--- src/rtl/spi_arbiter_pkg.sv ---
// Shared types and defaults for the SPI master arbiter.
package spi_arbiter_pkg;

  localparam int DEFAULT_DATA_WIDTH     = 32;
  localparam int DEFAULT_TIMEOUT_CYCLES = 4096;

  typedef enum logic [1:0] {
    IDLE      = 2'd0,
    ISSUE     = 2'd1,
    WAIT_DONE = 2'd2,
    RESPOND   = 2'd3
  } state_t;

  // (base + offset) mod modulus, for offset in 1..modulus and base < modulus.
  function automatic int wrap_index(input int base, input int offset, input int modulus);
    int sum;
    sum = base + offset;
    return (sum >= modulus) ? sum - modulus : sum;
  endfunction

endpackage

--- src/rtl/round_robin_arbiter.sv ---
// Combinational round-robin pick: first set request bit after last_grant, wrapping.
// Zero latency; grant_valid low when nothing is requested.
module round_robin_arbiter
  import spi_arbiter_pkg::*;
#(
  parameter int NUM_REQUESTERS = 4,
  localparam int INDEX_WIDTH = $clog2(NUM_REQUESTERS)
) (
  input  logic [NUM_REQUESTERS-1:0] request,
  input  logic [INDEX_WIDTH-1:0]    last_grant,
  output logic [INDEX_WIDTH-1:0]    grant,
  output logic                      grant_valid
);

  logic [INDEX_WIDTH-1:0] candidate;

  // Walk from the farthest candidate down so the nearest one after last_grant wins.
  always_comb begin
    grant       = '0;
    grant_valid = 1'b0;
    candidate   = '0;
    for (int i = NUM_REQUESTERS; i >= 1; i--) begin
      candidate = INDEX_WIDTH'(wrap_index(int'(last_grant), i, NUM_REQUESTERS));
      if (request[candidate]) begin
        grant       = candidate;
        grant_valid = 1'b1;
      end
    end
  end

endmodule

--- src/rtl/spi_master_arbiter.sv ---
// Round-robin share of one SPI master: start 1 cycle after request, response 1 cycle after master_done.
// Optional watchdog on the wait for master_done is built with SPI_ARB_TIMEOUT_EN.
module spi_master_arbiter
  import spi_arbiter_pkg::*;
#(
  parameter int NUM_REQUESTERS = 4,
  parameter int DATA_WIDTH     = DEFAULT_DATA_WIDTH,
  parameter int TIMEOUT_CYCLES = DEFAULT_TIMEOUT_CYCLES,
  localparam int INDEX_WIDTH   = $clog2(NUM_REQUESTERS)
) (
  input  logic                               clock,
  input  logic                               reset_n,
  input  logic [NUM_REQUESTERS-1:0]          request_valid,
  input  logic [NUM_REQUESTERS*DATA_WIDTH-1:0] request_data,
  output logic [NUM_REQUESTERS-1:0]          request_ready,
  output logic [NUM_REQUESTERS-1:0]          response_valid,
  output logic [DATA_WIDTH-1:0]              response_data,
  output logic                               response_error,
  output logic                               master_enable,
  output logic [DATA_WIDTH-1:0]              master_tx_data,
  output logic [INDEX_WIDTH-1:0]             master_chip_select_index,
  input  logic                               master_done,
  input  logic [DATA_WIDTH-1:0]              master_rx_data
);

  localparam logic [INDEX_WIDTH-1:0] LAST_INDEX = INDEX_WIDTH'(NUM_REQUESTERS - 1);

  state_t                    state;
  logic [INDEX_WIDTH-1:0]    last_grant;
  logic [INDEX_WIDTH-1:0]    arb_grant;
  logic                      arb_grant_valid;
  logic [NUM_REQUESTERS-1:0] arb_onehot;
  logic [NUM_REQUESTERS-1:0] cs_onehot;

  round_robin_arbiter #(
    .NUM_REQUESTERS(NUM_REQUESTERS)
  ) u_round_robin_arbiter (
    .request    (request_valid),
    .last_grant (last_grant),
    .grant      (arb_grant),
    .grant_valid(arb_grant_valid)
  );

  assign arb_onehot = NUM_REQUESTERS'(1) << arb_grant;
  // The chip-select register doubles as the latched grant for the whole transfer.
  assign cs_onehot  = NUM_REQUESTERS'(1) << master_chip_select_index;

`ifdef SPI_ARB_TIMEOUT_EN
  localparam int TIMER_WIDTH = $clog2(TIMEOUT_CYCLES + 1);
  localparam logic [TIMER_WIDTH-1:0] TIMER_LAST = TIMER_WIDTH'(TIMEOUT_CYCLES - 1);

  logic [TIMER_WIDTH-1:0] timer;
  logic                   timer_expired;

  assign timer_expired = (timer == TIMER_LAST);
`else
  logic unused_timeout;

  assign unused_timeout = (TIMEOUT_CYCLES > 0);
  assign response_error = 1'b0;
`endif

  always_ff @(posedge clock or negedge reset_n) begin
    if (!reset_n) begin
      state                    <= IDLE;
      last_grant               <= LAST_INDEX;
      request_ready            <= '0;
      response_valid           <= '0;
      response_data            <= '0;
      master_enable            <= 1'b0;
      master_tx_data           <= '0;
      master_chip_select_index <= '0;
`ifdef SPI_ARB_TIMEOUT_EN
      response_error           <= 1'b0;
      timer                    <= '0;
`endif
    end else begin
      request_ready  <= '0;
      response_valid <= '0;
      master_enable  <= 1'b0;
      case (state)
        IDLE: begin
          if (arb_grant_valid) begin
            master_chip_select_index <= arb_grant;
            master_tx_data           <= request_data[int'(arb_grant)*DATA_WIDTH +: DATA_WIDTH];
            request_ready            <= arb_onehot;
            master_enable            <= 1'b1;
            state                    <= ISSUE;
          end
        end
        ISSUE: begin
`ifdef SPI_ARB_TIMEOUT_EN
          timer <= '0;
`endif
          state <= WAIT_DONE;
        end
        WAIT_DONE: begin
          if (master_done) begin
            response_data  <= master_rx_data;
            response_valid <= cs_onehot;
            state          <= RESPOND;
          end
`ifdef SPI_ARB_TIMEOUT_EN
          else if (timer_expired) begin
            response_data  <= '0;
            response_error <= 1'b1;
            response_valid <= cs_onehot;
            state          <= RESPOND;
          end else begin
            timer <= timer + 1'b1;
          end
`endif
        end
        RESPOND: begin
`ifdef SPI_ARB_TIMEOUT_EN
          response_error <= 1'b0;
`endif
          last_grant <= master_chip_select_index;
          state      <= IDLE;
        end
        default: state <= IDLE;
      endcase
    end
  end

endmodule

--- config.mk ---
export PLATFORM = asap7
export DESIGN_NAME = spi_master_arbiter
export DESIGN_NICKNAME = d
export VERILOG_FILES = /design/src/rtl/spi_arbiter_pkg.sv /design/src/rtl/round_robin_arbiter.sv /design/src/rtl/spi_master_arbiter.sv
export SDC_FILE = /design/constraint.sdc
export NUM_CORES = 1
export LEC_CHECK = 0
export BUFFER_PORTS_ARGS = -buffer_cell BUFx2_ASAP7_75t_R
export CAP_MARGIN = 5
export CORE_MARGIN = 0.5
export CORE_UTILIZATION = 27
export CORNER = BC
export CTS_CLUSTER_SIZE = 20
export DETAILED_ROUTE_END_ITERATION = 8
export GPL_TIMING_DRIVEN = 1
export PLACE_DENSITY_LB_ADDON = 0.3
export SYNTH_ARGS = -nofsm -noshare
export SYNTH_HDL_FRONTEND = slang
export SYNTH_HIERARCHICAL = 1
export SYNTH_MINIMUM_KEEP_SIZE = 0
export SYNTH_SLANG_ARGS = --single-unit
--- constraint.sdc ---
# times in ps, capacitances in fF
create_clock -name clock -period 325 [get_ports clock]
set_input_delay 65 -clock clock [delete_from_list [all_inputs] [get_ports clock]]
set_output_delay 65 -clock clock [all_outputs]
set_load 10 [all_outputs]
==> impl_metrics.env, run 1 <==
export IMPL_clk_path_buf_depth=2
export IMPL_viasPerCell=6.132
export IMPL_ir_drop_v=0.006759
export IMPL_cts_hold_buf=0
export IMPL_crit_slowest_cell="AND4x2"
export IMPL_hold_ws_ps=25.26
export IMPL_syn_instance_count=464
export IMPL_cts_tree="built"
export IMPL_setup_viol=0
export IMPL_power_switching_mw=1.252
export IMPL_worst_pin_slew_ps=94.89
export IMPL_crit_fanout=17
export IMPL_fmax_mhz=3930
export IMPL_portBuffers=241
export IMPL_final_core_util=0.3792
export IMPL_area_growth_pct=37.43
export IMPL_busiest_layer="M2"
export IMPL_cts_sinks=79
export IMPL_cp_slowest_stage_delay_ps=42
export IMPL_ctsResizeCount=0
export IMPL_outcome="finished clean"
export IMPL_combinationalPowerShare=0.654
export IMPL_pin_count=243
export IMPL_firstDrtPassIters=4
export IMPL_drt_m2_wl_um=656
export IMPL_post_route_period_util=0.7830
export IMPL_worst_slack_ps=70.53
export IMPL_dp_final_hpwl_um=1237
export IMPL_h_tree_depth=3
export IMPL_die_area_sq_um=267.8
export IMPL_insertion_delay_ps=48
export IMPL_ant_nets=0
export IMPL_wl_m4_um=253
export IMPL_cp_arrival_ps=289
export IMPL_dpl_worst_slack_ps=51.11
export IMPL_slew_viol_final=0
export IMPL_fin_nets=935
export IMPL_maxCapViolations=0
export IMPL_crit_path_start_kind="flop"
export IMPL_fin_crit_ps=254.5
export IMPL_grt_max_degree=49
export IMPL_cts_root_buf="BUFx4"
export IMPL_stdcell_area_sq_um=87.63
export IMPL_cp_cell_sequence="INVx1 -> INVx1 -> OR3x1 -> OA211x2 -> AOI21x1 -> AND4x2 -> BUFx6f -> OA211x2 -> AO221x2"
export IMPL_ys_seq_elements=79
export IMPL_seq_area_sq_um=29.95
export IMPL_synth_area_sq_um=63.76
export IMPL_diodes=0
export IMPL_power_mw=2.526
export IMPL_use_m2=0.1719
export IMPL_use_m3=0.1322
export IMPL_fp_row_count=56
export IMPL_ys_warn_count=33
export IMPL_clockPowerShare=0.087
export IMPL_finClkSkew_ps=2.326
export IMPL_async_flop_share=1.000
export IMPL_rsz0062_at_grt="no"
export IMPL_synth_yosys_seq_area_share=0.4697
export IMPL_gr_total_overflow=0
export IMPL_nFillCells=1228
export IMPL_worstPathRequired_ps=360
export IMPL_internal_power_mw=1.274
export IMPL_grt_pass1_vias=5242
export IMPL_critPathKind="reg -> reg"
export IMPL_gp_congestion=0.5726
export IMPL_initial_core_util=0.2759
export IMPL_core_sq_um=231.1
export IMPL_synth_cell_types=28
export IMPL_seqPwrFrac=0.259
export IMPL_num_vias=5427
export IMPL_synth_area_per_cell_sq_um=0.1374
export IMPL_placed_cells=869
export IMPL_routed_wl_m3_um=705
export IMPL_place_area_sq_um=86.14
export IMPL_drive_gt1_frac=0.5278
export IMPL_final_cell_mix="241 x BUFx2, 87 x INVx1, 79 x DFFASRHQNx1, 79 x TIEHIx1, 69 x AO21x1"
export IMPL_multi_input_area_sq_um=26.77
export IMPL_die_x_um=16.37
export IMPL_cts_buffers=9
export IMPL_postCtsSetupRepairBufs=0
export IMPL_post_drt_wl_per_cell_um=1.897
export IMPL_swShare=0.4958
export IMPL_layout_cells_non_filler=885
export IMPL_die_height_um=16.37
export IMPL_leakage_nw=42.36
export IMPL_final_hold_violation_count=0
export IMPL_synthFlopType="DFFASRHQNx1"
export IMPL_slew_limit_headroom=0.7035
export IMPL_dr_first_iter_drc_count=84
export IMPL_grtUsagem4=0.05204
export IMPL_final_common_cell="BUFx2"
export IMPL_drc_errors=0
export IMPL_routed_wl_um=1679
export IMPL_r2r_cells=9
export IMPL_clk_pin_slew_ps=19
export IMPL_grt_use_total=0.07644
export IMPL_end_kind="flop"
export IMPL_tns_ps=0
export IMPL_grt_pass1_wl_um=2589
export IMPL_min_path_type="in -> async"
export IMPL_powerDensity_nw_per_um2=28820
## power groups by stage
| stage | combinational [mW] | clock [mW] | sequential (mW) |
|---|---|---|---|
| after global routing | 1.72 | 0.236 | 0.661 |
| final | 1.65 | 0.220 | 0.654 |
| after floorplan | 1.39 | 0 | 0.651 |
| after global placement | 1.66 | 0 | 0.664 |
| after detailed placement | 1.66 | 0 | 0.665 |
| after CTS | 1.66 | 0.226 | 0.655 |
## layer usage
layer | vias to the layer above | part of all wire
M7 | - | 0
M6 | 0 | 0
M5 | 0 | 0.038
M4 | 109 | 0.15
M3 | 386 | 0.42
M2 | 2822 | 0.39
M1 | 2110 | -
## area by class of cell
| type | count | share of cell area |
|---|---|---|
| Clock buffer | 9 | 0.01048 |
| Tie cell | 80 | 0.03993 |
| Timing Repair Buffer | 253 | 0.2151 |
| Inverter | 87 | 0.04343 |
| Multi-Input combinational cell | 258 | 0.3055 |
| Sequential cell | 79 | 0.3418 |
| Tap cell | 112 | 0.03727 |
| Clock inverter | 7 | 0.006489 |
## worst max-delay path, delay by kind of cell, from the launching register on
| kind | cells | cell delay [ps] |
|---|---|---|
| AO/OA/AOI/OAI | 4 | 79 |
| buffers and inverters | 3 | 54 |
| flip-flops | 1 | 40 |
| AND/OR/NAND/NOR | 2 | 63 |
## Yosys cell counts, drive strengths merged, types with 2 or more instances
cell type	instances	area share
AND2	38	0.052
AND3	5	0.0069
AND4	32	0.051
AO21	69	0.095
AO221	32	0.079
BUF	38	0.049
DFFASRHQN	79	0.47
INV	87	0.060
NAND2	3	0.0041
NOR2	2	0.0037
OA21	4	0.0064
OA211	33	0.060
OR2	32	0.044
OR3	2	0.0027
OR4	2	0.0034
## flip-flops by register name, indices dropped and copies added, names as in the netlist
| register | count |
|---|---|
| master_tx_data | 32 |
| master_enable | 1 |
| request_ready | 4 |
| response_data | 32 |
| response_valid | 4 |
| state | 2 |
| last_grant | 2 |
| master_chip_select_index | 2 |
## final timing paths
| path | startpoint | end | slack (ps) |
|---|---|---|---|
| min in group clock | master_rx_data[23] | response_data[23] | 35 |
| min reg2reg | master_chip_select_index[1] | response_valid[0] | 46 |
| max | last_grant[1] | master_tx_data[9] | 71 |
| max in group asynchronous | reset_n | master_chip_select_index[1] | 232 |
| max reg2reg | last_grant[1] | master_tx_data[9] | 71 |
| min | reset_n | state[1] | 25 |
## logic make-up (layout without fill, tap and decap cells)
| kind of cell | after synthesis | count (layout) | synth area share |
|---|---|---|---|
| flip-flops | 79 | 79 | 0.4697 |
| buffers and inverters | 125 | 356 | 0.1091 |
| XOR/XNOR | 1 | 1 | 0.002515 |
| AO/OA/AOI/OAI | 140 | 140 | 0.2445 |
| AND/OR/NAND/NOR | 117 | 117 | 0.1729 |
| other | 2 | 80 | 0.001372 |
No activity file was read; power rests on OpenSTA's default activity.
==> run 2: changes to the inputs <==
Settings changed: ABC_AREA set to 1.
Clock period 325 ps to 240 ps, I/O delays scaled along.
==> run 2 against run 1 <==
The run now ends with setup timing unresolved. Critical path depth up 4. Flip-flop and latch count unchanged. Clock power up 60%. Sequential power up 57%. Routed wire length up 17%. Register-to-register slack worse by 88 ps. Power up 120%. Setup slack worse by 88 ps. Global-route usage down 0.34 points. Largest cell class is now multi-input gates.
==> impl_metrics.env, run 2 <==
export IMPL_worst_slack_ps=-17.91
export IMPL_netlist_area_leader_share=0.3796
export IMPL_seqPwrFrac=0.181
export IMPL_initial_core_util=0.2727
export IMPL_die_area_sq_um=327.4
export IMPL_firstDrtPassIters=3
export IMPL_viasPerCell=5.663
export IMPL_critPathKind="reg -> reg"
export IMPL_powerDensity_nw_per_um2=52310
export IMPL_clk_pin_slew_ps=22
export IMPL_violations="setup timing"
export IMPL_rsz0062_at_grt="yes"
export IMPL_synthFlopType="DFFASRHQNx1"
export IMPL_grt_pass1_vias=6005
export IMPL_synth_area_per_cell_sq_um=0.1201
export IMPL_die_height_um=18.09
export IMPL_num_vias=6359
export IMPL_routed_wl_um=1970
export IMPL_dp_final_hpwl_um=1548
export IMPL_rr_endpoint="master_tx_data[29]"
export IMPL_ant_nets=0
export IMPL_r2r_start="last_grant[0]"
export IMPL_final_common_cell="BUFx2"
export IMPL_cts_tree="built"
export IMPL_worstPathRequired_ps=278
export IMPL_dr_first_iter_drc_count=85
export IMPL_synth_area_sq_um=78.89
export IMPL_outcome="finished, violations left"
export IMPL_crit_fanout=15
export IMPL_combinationalPowerShare=0.757
export IMPL_pin_count=243
export IMPL_grt_pass1_wl_um=3001
export IMPL_insertion_delay_ps=50
export IMPL_leakage_nw=53.93
export IMPL_hold_ws_ps=7.300
export IMPL_async_flop_share=1.000
export IMPL_clockPowerShare=0.062
export IMPL_internal_power_mw=2.542
export IMPL_cts_root_buf="BUFx4"
export IMPL_die_x_um=18.09
export IMPL_r2r_cells=13
export IMPL_fin_crit_ps=257.9
export IMPL_gr_total_overflow=0
export IMPL_cts_hold_buf=0
export IMPL_ir_drop_v=0.009403
export IMPL_grt_max_degree=35
export IMPL_synth_yosys_seq_area_share=0.3796
export IMPL_worst_pin_slew_ps=85.67
export IMPL_cp_arrival_ps=295
export IMPL_grt_use_total=0.07309
export IMPL_post_route_period_util=1.075
export IMPL_placed_cells=1100
export IMPL_drc_errors=0
export IMPL_crit_path_start_kind="flop"
export IMPL_cts_sinks=79
export IMPL_layout_cells_non_filler=1123
export IMPL_fp_row_count=63
export IMPL_startpoint="last_grant[0]"
export IMPL_setup_viol=38
export IMPL_nFillCells=1522
export IMPL_gp_congestion=0.5374
export IMPL_yosysTopAreaCell="DFFASRHQNx1"
export IMPL_core_sq_um=289.3
export IMPL_ys_top_cells_by_area="DFFASRHQNx1 38%, NAND2x1 16%, AOI21x1 15%"
export IMPL_swShare=0.5507
export IMPL_final_cell_mix="242 x BUFx2, 147 x INVx1, 142 x NAND2x1"
export IMPL_synth_cell_types=25
export IMPL_cts_buffers=9
export IMPL_syn_instance_count=657
export IMPL_min_path_type="in -> async"
export IMPL_ys_seq_elements=79
export IMPL_power_switching_mw=3.115
export IMPL_end_kind="flop"
export IMPL_finClkSkew_ps=3.349
export IMPL_maxCapViolations=0
export IMPL_area_growth_pct=37.09
export IMPL_post_drt_wl_per_cell_um=1.754
export IMPL_fmax_mhz=3877
export IMPL_final_hold_violation_count=0
export IMPL_h_tree_depth=3
export IMPL_drive_gt1_frac=0.3561
export IMPL_clk_path_buf_depth=2
export IMPL_diodes=0
export IMPL_portBuffers=241
export IMPL_reg2reg_setup_slack_ps=-18
export IMPL_ys_warn_count=33
export IMPL_reg_top3="master_tx_data x32, response_data x32"
export IMPL_slew_viol_final=0
export IMPL_synth_most_common_cell="INVx1"
export IMPL_synthTopCellsByCount="149 x INVx1, 146 x NAND2x1, 99 x AOI21x1"
export IMPL_fin_nets=1159
export IMPL_slew_limit_headroom=0.7323
==> run 2: critical path: stages, from the launching register on <==
cell and delay, ps:
DFFASRHQNx1 50, INVx2 16, BUFx6f 16, XNOR2x1 22, NOR2x1 17, NOR2x1 12
OAI21x1 10, NAND2x1 13, NAND2x2 11, BUFx6f 19, BUFx12f 18, NAND2x1 14
AOI21x1 10, AOI21x1 9
==> run 2: kinds of logic after synthesis <==
family | after synthesis | share of synthesized area
AOI/OAI and AO/OA | 174 | 0.2430
xor gates and xnor gates | 3 | 0.006468
buffers and inverters | 191 | 0.1364
DFF | 79 | 0.3796
other | 2 | 0.001109
and+or+nand+nor | 208 | 0.2334
==> run 2: worst max-delay path by stage <==
stage,to,slack (ps),depth (start not counted)
after floorplan,master_tx_data[0],-6,14
after CTS,master_tx_data[29],-15,14
after global routing,master_tx_data[4],-27,13
final,master_tx_data[29],-18,13
after global placement,master_tx_data[16],-15,13
after detailed placement,master_tx_data[16],-15,13
==> run 2: what timing repair did <==
action / in CTS / in global routing
gates resized for setup: 18 / 10
cloned: 1 / 3
pin swaps: 2 / 3
setup endpoints to repair: 37 / 39
setup buffers: 1 / 2
hold endpoints to repair: 0 / 0
==> run 2: stage by stage <==
stage,instance area [sq um],TNS [ps],total power [mW],setup slack [ps],util
2_1_floorplan,83.53,-147.6,4.611,-5.508,-
3_3_place_gp,103.8,-369.1,5.115,-15.20,0.3587
3_5_place_dp,103.8,-410.4,5.131,-15.30,0.3587
4_1_cts,107.3,-438.3,5.641,-14.97,0.3710
5_1_grt,108.2,-873.8,5.884,-26.94,0.3738
6_report,108.2,-516.8,5.657,-17.91,0.3738
==> run 2: power groups by stage <==
stage / Clock (mW) / Combinational (mW) / Sequential [mW]
6_report: 0.351 / 4.28 / 1.03
5_1_grt: 0.374 / 4.47 / 1.04
4_1_cts: 0.362 / 4.25 / 1.03
3_5_place_dp: 0 / 4.09 / 1.04
3_3_place_gp: 0 / 4.07 / 1.04
2_1_floorplan: 0 / 3.59 / 1.02
==> run 2: final cells by class <==
cell class | count | area, sq um | area share
Tie cell | 80 | 3.499 | 0.03235
Timing Repair Buffer | 284 | 23.21 | 0.2146
Tap cell | 126 | 3.674 | 0.03397
Clock buffer | 9 | 0.9185 | 0.008493
Sequential cell | 79 | 29.95 | 0.2769
Inverter | 153 | 6.823 | 0.06309
Clock inverter | 7 | 1.662 | 0.01537
Multi-Input combinational cell | 385 | 38.42 | 0.3552
==> run 2: layer usage <==
| layer | track usage | wire length, um | up-vias | part of all wire |
|---|---|---|---|---|
| M1 | - | - | 2550 | - |
| M2 | 0.1843 | 827 | 3277 | 0.42 |
| M3 | 0.1270 | 827 | 443 | 0.42 |
| M4 | 0.03568 | 262 | 89 | 0.13 |
| M5 | 0.01464 | 53 | 0 | 0.027 |
| M6 | 0 | 0 | 0 | 0 |
| M7 | 0 | 0 | - | 0 |
